File: src/rtl/tree_walker.sv
// Decision-tree walker: a configurable node table plus one time-shared signed compare.
// Each walk starts at node 0 and returns the class of the leaf it reaches, or an error on abort.
module tree_walker #(
    parameter int N_NODES    = 16,
    parameter int N_FEATURES = 8,
    parameter int DATA_W     = 32,
    parameter int CLASS_W    = 8,
    parameter int MAX_DEPTH  = 16,
    parameter int NI         = $clog2(N_NODES),
    parameter int FI         = $clog2(N_FEATURES),
    parameter int DW         = $clog2(MAX_DEPTH + 1)
) (
    input  logic                           clk,
    input  logic                           reset,
    input  logic                           io_cfg_valid,
    output logic                           io_cfg_ready,
    input  logic [NI-1:0]                  io_cfg_bits_addr,
    input  logic [FI-1:0]                  io_cfg_bits_feature_index,
    input  logic [DATA_W-1:0]              io_cfg_bits_threshold,
    input  logic [NI-1:0]                  io_cfg_bits_left,
    input  logic [NI-1:0]                  io_cfg_bits_right,
    input  logic                           io_cfg_bits_leaf,
    input  logic [CLASS_W-1:0]             io_cfg_bits_class,
    input  logic                           io_req_valid,
    output logic                           io_req_ready,
    input  logic [N_FEATURES*DATA_W-1:0]   io_req_bits_features,
    output logic                           io_resp_valid,
    input  logic                           io_resp_ready,
    output logic [CLASS_W-1:0]             io_resp_bits_class,
    output logic [DW-1:0]                  io_resp_bits_depth,
    output logic                           io_resp_bits_error
);

    localparam logic [1:0] S_IDLE = 2'd0;
    localparam logic [1:0] S_WALK = 2'd1;
    localparam logic [1:0] S_DONE = 2'd2;

    logic [1:0]                  state;
    logic [NI-1:0]               node;
    logic [DW-1:0]               depth;
    logic [N_FEATURES*DATA_W-1:0] features_q;
    logic [DATA_W-1:0]           feat_arr [N_FEATURES];

    logic [FI-1:0]               t_fidx  [N_NODES];
    logic [DATA_W-1:0]           t_thr   [N_NODES];
    logic [NI-1:0]               t_left  [N_NODES];
    logic [NI-1:0]               t_right [N_NODES];
    logic                        t_leaf  [N_NODES];
    logic [CLASS_W-1:0]          t_class [N_NODES];

    logic                        node_ok;
    logic [NI-1:0]               rd;
    logic [FI-1:0]               cur_fidx;
    logic [DATA_W-1:0]           cur_thr;
    logic [NI-1:0]               cur_left;
    logic [NI-1:0]               cur_right;
    logic                        cur_leaf;
    logic [CLASS_W-1:0]          cur_class;
    logic                        fidx_ok;
    logic [FI-1:0]               fsel;
    logic [DATA_W-1:0]           feat;
    logic                        go_left;
    logic [NI-1:0]               next_node;
    logic                        cfg_fire;

    assign io_cfg_ready = (state == S_IDLE);
    assign io_req_ready = (state == S_IDLE);
    assign cfg_fire     = io_cfg_valid && (state == S_IDLE) && (32'(io_cfg_bits_addr) < N_NODES);

    for (genvar g = 0; g < N_FEATURES; g++) begin : g_feat
        assign feat_arr[g] = features_q[g*DATA_W +: DATA_W];
    end

    always_comb begin
        node_ok   = (32'(node) < N_NODES);
        rd        = node_ok ? node : '0;
        cur_fidx  = t_fidx[rd];
        cur_thr   = t_thr[rd];
        cur_left  = t_left[rd];
        cur_right = t_right[rd];
        cur_leaf  = t_leaf[rd];
        cur_class = t_class[rd];
        fidx_ok   = (32'(cur_fidx) < N_FEATURES);
        fsel      = fidx_ok ? cur_fidx : '0;
        feat      = feat_arr[fsel];
        go_left   = ($signed(feat) <= $signed(cur_thr));
        next_node = go_left ? cur_left : cur_right;
    end

    // Node table; writes only land while idle so a walk never sees a half-updated tree.
    always_ff @(posedge clk) begin
        if (reset) begin
            for (int i = 0; i < N_NODES; i++) begin
                t_fidx[i]  <= '0;
                t_thr[i]   <= '0;
                t_left[i]  <= '0;
                t_right[i] <= '0;
                t_leaf[i]  <= 1'b0;
                t_class[i] <= '0;
            end
        end else if (cfg_fire) begin
            t_fidx[io_cfg_bits_addr]  <= io_cfg_bits_feature_index;
            t_thr[io_cfg_bits_addr]   <= io_cfg_bits_threshold;
            t_left[io_cfg_bits_addr]  <= io_cfg_bits_left;
            t_right[io_cfg_bits_addr] <= io_cfg_bits_right;
            t_leaf[io_cfg_bits_addr]  <= io_cfg_bits_leaf;
            t_class[io_cfg_bits_addr] <= io_cfg_bits_class;
        end
    end

    always_ff @(posedge clk) begin
        if (reset) begin
            state              <= S_IDLE;
            node               <= '0;
            depth              <= '0;
            features_q         <= '0;
            io_resp_valid      <= 1'b0;
            io_resp_bits_class <= '0;
            io_resp_bits_depth <= '0;
            io_resp_bits_error <= 1'b0;
        end else begin
            case (state)
                S_IDLE: begin
                    if (io_req_valid) begin
                        features_q <= io_req_bits_features;
                        node       <= '0;
                        depth      <= '0;
                        state      <= S_WALK;
                    end
                end
                S_WALK: begin
                    if (!node_ok || (!cur_leaf && (!fidx_ok || depth == DW'(MAX_DEPTH)))) begin
                        io_resp_bits_class <= '0;
                        io_resp_bits_depth <= depth;
                        io_resp_bits_error <= 1'b1;
                        state              <= S_DONE;
                    end else if (cur_leaf) begin
                        io_resp_bits_class <= cur_class;
                        io_resp_bits_depth <= depth;
                        io_resp_bits_error <= 1'b0;
                        state              <= S_DONE;
                    end else begin
                        node  <= next_node;
                        depth <= depth + 1'b1;
                    end
                end
                S_DONE: begin
                    // Valid rises one edge after the result bits settle, then holds until taken.
                    if (!io_resp_valid) begin
                        io_resp_valid <= 1'b1;
                    end else if (io_resp_ready) begin
                        io_resp_valid <= 1'b0;
                        state         <= S_IDLE;
                    end
                end
                default: state <= S_IDLE;
            endcase
        end
    end

endmodule
File: config.mk
export PLATFORM = asap7
export DESIGN_NAME = tree_walker
export DESIGN_NICKNAME = d
export VERILOG_FILES = /design/src/rtl/tree_walker.sv
export SDC_FILE = /design/constraint.sdc
export NUM_CORES = 2
export LEC_CHECK = 0
export BUFFER_PORTS_ARGS = -buffer_cell BUFx2_ASAP7_75t_R
export CORE_MARGIN = 2
export CORE_UTILIZATION = 67
export CORNER = TC
export DETAILED_ROUTE_END_ITERATION = 7
export HOLD_SLACK_MARGIN = 8.0
export PLACE_DENSITY = 0.95
export SETUP_SLACK_MARGIN = 15.0
export SYNTH_ARGS = -nofsm -noshare
export SYNTH_HDL_FRONTEND = slang
export SYNTH_SLANG_ARGS = --single-unit
export TNS_END_PERCENT = 1
File: constraint.sdc
# times in ps, capacitances in fF
create_clock -name clk -period 1400 [get_ports clk]
set_clock_uncertainty 20 [all_clocks]
set_input_delay 70 -clock clk [delete_from_list [all_inputs] [get_ports clk]]
set_output_delay 70 -clock clk [all_outputs]
set_load 2 [all_outputs]
; ---- After elaboration in Yosys (flattened, before gate mapping)
; Memories as Yosys holds them, arrays and structs flattened. A register that Yosys moved wholly into a read port is not among the register bits.
; Index checks and enable logic that the tools add are counted.
[op_classes]
n_mux = 61
bitwise_logic = 1
n_addsub = 1
n_eq_ne = 9
n_lt_le_gt_ge = 2
n_reduce_logical = 16
[op_table]
columns = operator, count
row1 = 32-bit binary-select mux with 3-bit select, 1
row2 = 32-bit two-way mux, 3
row3 = 4-bit two-way mux, 24
row4 = 32-bit <= comparator, 1
row5 = 32-bit OR reduction, 1
row6 = 5-bit two-way mux, 5
row7 = 8-bit two-way mux, 3
row8 = 1-bit two-way mux, 16
row9 = 2-bit two-way mux, 5
row10 = 5-bit case mux with 2 select lines, 1
row11 = "2-bit inequality test, second input constant", 4
row12 = 4-bit case mux with 2 select lines, 1
row13 = 4-bit AND reduction, 2
row14 = 4-bit OR reduction, 2
row15 = 8-bit OR reduction, 1
row16 = 2-bit case mux with 3 select lines, 1
row17 = "5-bit by 1-bit adder with 5-bit output, second input constant", 1
row18 = "5-bit equality test, second input constant", 1
row19 = "4-bit >= comparator, second input constant", 1
row20 = 3-bit inverter with 4-bit output, 1
row21 = 2-bit AND reduction, 2
row22 = 2-bit nonzero test, 2
row23 = 3-bit two-way mux, 1
row24 = "3-bit inequality test, second input constant", 1
row25 = 8 further kinds, 9
[totals]
reg_bits = 282
wordCells = 104
memories = 6
ramBits = 832
out_inout_bits = 17
in_bits = 317
[mem_list]
columns = name, depth, width, read_ports, rd_clocked_by_memory_dff, write_ports, line
row1 = t_thr, 16, 32, 1, 1, 16, 45  ; logic [DATA_W-1:0] t_thr [N_NODES];
row2 = t_class, 16, 8, 1, 1, 16, 49  ; logic [CLASS_W-1:0] t_class [N_NODES];
row3 = t_left, 16, 4, 1, 1, 16, 46  ; logic [NI-1:0] t_left [N_NODES];
row4 = t_right, 16, 4, 1, 1, 16, 47  ; logic [NI-1:0] t_right [N_NODES];
row5 = t_fidx, 16, 3, 1, 1, 16, 44  ; logic [FI-1:0] t_fidx [N_NODES];
row6 = t_leaf, 16, 1, 1, 1, 16, 48  ; logic t_leaf [N_NODES];

; ---- Depth between registers and ports, before layout
[logic_depth]
word_depth = 11
mapped_depth = 20

; ---- Worst setup path after synthesis
; OpenSTA, ideal clock, no wires.
[synth_path]
path_kind = flip-flop to flip-flop
startpoint = reg with a tool-made name
endpoint = reg depth[4]
setup_ps = 20.3
t_arrival_ps = 582.6
required_time_ps = 1359.7
slack_ps = 777.1
stages_incl_launch_ff = 19
cell_sequence = DFFHQNx1 > BUFx6f > BUFx6f > BUFx6f > BUFx3 > BUFx2 > BUFx3 > BUFx2 > OA211x2 > OR3x1 > AND3x1 > AO21x1 > AO21x1 > OR3x1 > AND2x2 > OR4x1 > OR2x2 > XNOR2x2 > AND3x1
[synth_rtl]
columns = item, line
row1 = "end signal, assigned", 144  ; depth <= depth + 1'b1;
row2 = "end, declared", 40  ; logic [DW-1:0] depth;

==> summary.md <==
## Placed design
- 6,576 — total placed cells including tap cells
- 834.7 um^2 — cell area reported after detailed placement
- 13,730 um — placed wire-length estimate
- 341.2 ps — worst setup slack before clock tree synthesis
- 0.6468 — final weighted congestion in routability-driven placement
- 333 — input/output buffers

## STA
- 0 — final setup vio count
- 220.8 ps — Worst Setup Slack, final
- 0.8481 GHz — highest attainable clock frequency
- 0 ps — post-route setup TNS
- 5.910 ps — Min Hold Slack
- 474.4 ps — transition time at the pin with the least slew margin
- 84.23% — final clock period utilization by the worst path
- 465 — max-slew violations
- no — setup repair after global routing missed its margin
- -48.26% — relative max-transition margin
- 0 — final hold violation count
- 1179 ps — shortest period the worst path allows

## Floorplanning
- 131 — Placement Rows
- 39.61 um — die extent in x
- 39.61 um — Die H
- 1257 um^2 — Floorplan Core Area
- 334 — Boundary Pins
- 67.59% — initial cell density of the core
- 1569 um^2 — DIE AREA

## Critical path
- DFFHQNx3_ASAP7_75t_R — worst-path cell with the longest stage delay
- 14 — FF-to-FF path depth
- INVx3 > AND2x2 > AO22x2 > OR3x1 > NAND2x2 > AOI211x1 > OA211x2 > AO221x1 > OR5x1 > OR4x1 > OA31x2 > AO22x2 > OR3x1 > AO32x1 — list of cells traversed by the critical path
- 1 — count of buffering cells on the critical path with inverters included
- 1259 ps — arrival time worst endpoint
- flop — crit path capture type
- 1480 ps — required time reported for the critical path endpoint
- 14 — Crit path depth
- 64 — peak fanout along the critical path
- 221 ps — register-to-register setup slack
- flop — kind of start point of the critical path
- flop to flop — Setup Crit Path Kind
- simple AND/OR/NAND/NOR gates — critical path's top delay family
- 148 ps — Slowest Stage Delay on Critical Path

## Synthesis
- DFFHQNx1_ASAP7_75t_R — most used flip-flop cell after synthesis
- 1 — warnings from Yosys
- 6,924 — Synthesized Nets
- 6,607 — instance count of the mapped netlist
- 1,118 — Synth Register Bits
- 849.4 um^2 — Cell Area, Synth
- 46 — Unique masters post-synth
- 38.38% — sequential share of the synthesized area
- 0.1286 um^2 — Synth Area per Inst
- 0% — async set-reset flop share out of synthesis

## Final layout
- 7,572 — final non-filler cell total
- 926.3 um^2 — post-route design area
- 9.049% — signed area change from the synthesized netlist to the final layout
- 1,229 x BUFx2_ASAP7_75t_R, 1,114 x DFFHQNx1_ASAP7_75t_R, 921 x OA21x2_ASAP7_75t_R — top library cells by usage in the layout, fill and taps aside
- 44.55% — share of cells above drive strength 1
- BUFx2_ASAP7_75t_R — leading cell type in the layout, fill and taps excluded
- 0 — count of antenna diodes in the layout
- 7,515 — net total in the final layout

## Pwr
- 5295 nW/um^2 — power density over cell area
- 927.1 nW — Leak
- 5.805 mV — largest vdd supply drop

## Global route
- 65,451 — number of global-route vias before repair
- 19.82% — total track usage
- 39,300 um — first-pass GRT wire length
- 189 — maximum number of pins on one net before global-route repair
- 0 — global route total overflow

## Outcome
- slew limit — failing checks
- finished with violations — result of the run

## Clock tree
- 2 — Max H-tree Level
- 127 ps — worst-skew pair later-pin latency
- done — clock tree from TritonCTS
- 1,118 — CTS Sinks
- 0 — number of gates given a new drive strength after cts
- 38 ps — clock-pin slew reported for the worst setup and hold paths after clock tree synthesis
- 3 — Clock Tree Buf Depth
- BUFx8_ASAP7_75t_R — root buf cell
- 56 — total CTS buffers

## Route
- 75,494 — via total after detailed routing
- 8 — drt pass-1 iters
- 9.970 — via density per instance
- 0 — final routed DRC violation total
- 27,900 um — Total Wirelength
- 6190 um — M2 Wirelength
- 5367 um — M4 Wirelength
- 0 — number of nets still failing antenna checks after routing
- 13,110 um — M3 WL
- 3.685 um — routed wirelength normalized by instance count
- 3,416 — First DRT Iteration DRCs

## Min path
- input pin to flop — kind of path behind the tightest hold check

## Run
- 0 — Max Cap Viol

==> worst min path at each step <==
stage                                         start               endpoint  slack [ps]  depth (start not counted)
final                       io_req_bits_features[2]          features_q[2]           6                          5
after global routing      io_req_bits_features[226]        features_q[226]           6                          5
after CTS                 io_cfg_bits_threshold[27]          t_thr[13][27]           8                          4
after detailed placement      io_resp_bits_depth[4]  io_resp_bits_depth[4]          44                          3
after global placement                      node[2]                   flop          43                          2
after floorplan                             node[0]                   flop          43                          2
==> cells in the mapped netlist, types with 39 or more instances <==
master | instances | share of area, %
DFFHQNx1_ASAP7_75t_R | 1118 | 38
OA21x2_ASAP7_75t_R | 921 | 11
BUFx2_ASAP7_75t_R | 716 | 6.1
OA211x2_ASAP7_75t_R | 699 | 9.6
NAND2x1_ASAP7_75t_R | 604 | 6.2
INVx1_ASAP7_75t_R | 542 | 2.8
OAI21x1_ASAP7_75t_R | 494 | 6.8
AO32x1_ASAP7_75t_R | 372 | 5.1
OR3x1_ASAP7_75t_R | 246 | 2.5
AO21x1_ASAP7_75t_R | 232 | 2.4
AND3x1_ASAP7_75t_R | 158 | 1.6
AND2x2_ASAP7_75t_R | 75 | 0.77
OR4x1_ASAP7_75t_R | 57 | 0.68
NOR2x1_ASAP7_75t_R | 46 | 0.47
BUFx3_ASAP7_75t_R | 39 | 0.40
==> power by group <==
part           internal, mW  switching (mW)  total [mW]
logic                  1.37            1.71        3.08
registers              1.04          0.0774        1.12
clock network         0.355           0.350       0.705
total                  2.77            2.14        4.90
==> state kept, by name, summed over array words and instances (netlist names), named ones only <==
name                count
state                   2
t_left                 64
node                    4
t_fidx                 48
depth                   5
features_q            256
t_thr                 512
t_leaf                 16
io_resp_bits_class      8
t_right                64
io_resp_valid           1
t_class               128
io_resp_bits_error      1
io_resp_bits_depth      5
==> kinds of logic after synthesis <==
group	count (synthesis)	share of synthesized area (%)
adder cells (fa/ha/maj)	7	0.1081
AND/OR/NAND/NOR	1268	13.43
buffers and inverters	1316	9.614
AO/OA/AOI/OAI	2876	38.05
flip-flops	1118	38.38
XOR/XNOR	22	0.4188
==> stage by stage <==
stage / total power, mW / utilization [%]
floorplan: 3.573 / -
CTS: 4.556 / 73.55
global placement: 3.786 / 66.42
finish: 4.905 / 73.71
global route: 4.864 / 73.71
detailed placement: 3.829 / 66.42
==> routing by layer <==
layer / part of all wire [%] / GRT usage [%] / vias to the layer above
M3: 47 / 40.31 / 10766
M7: 0.43 / 0.6172 / -
M6: 0.71 / 0.2408 / 72
M1: - / - / 24862
M4: 19 / 6.948 / 2641
M5: 10 / 11.27 / 264
M2: 22 / 38.18 / 36889
==> worst register-to-register path, stage by stage (launching register included) <==
cell	delay [ps]
DFFHQNx3_ASAP7_75t_R	148
INVx3_ASAP7_75t_R	124
AND2x2_ASAP7_75t_R	83
AO22x2_ASAP7_75t_R	73
OR3x1_ASAP7_75t_R	150
NAND2x2_ASAP7_75t_R	145
AOI211x1_ASAP7_75t_R	84
OA211x2_ASAP7_75t_R	61
AO221x1_ASAP7_75t_R	38
OR5x1_ASAP7_75t_R	53
OR4x1_ASAP7_75t_R	43
OA31x2_ASAP7_75t_R	27
AO22x2_ASAP7_75t_R	43
OR3x1_ASAP7_75t_R	41
AO32x1_ASAP7_75t_R	34
==> final cells by class <==
class	count	area (um^2)
Clock buffer	89	23.28
Clock inverter	15	1.968
Tap cell	328	9.564
Inverter	545	24.09
Timing Repair Buffer	1304	99.51
Sequential cell	1118	326.1
Multi-Input combinational cell	4173	441.8
Fill cell	4229	330.5
==> timing repair <==
action | in CTS | in global routing
setup buffers | 0 | 0
hold buffers | 884 | 4
endpoints found under the hold margin | 1091 | 4
(Power assumes the default switching activity.)
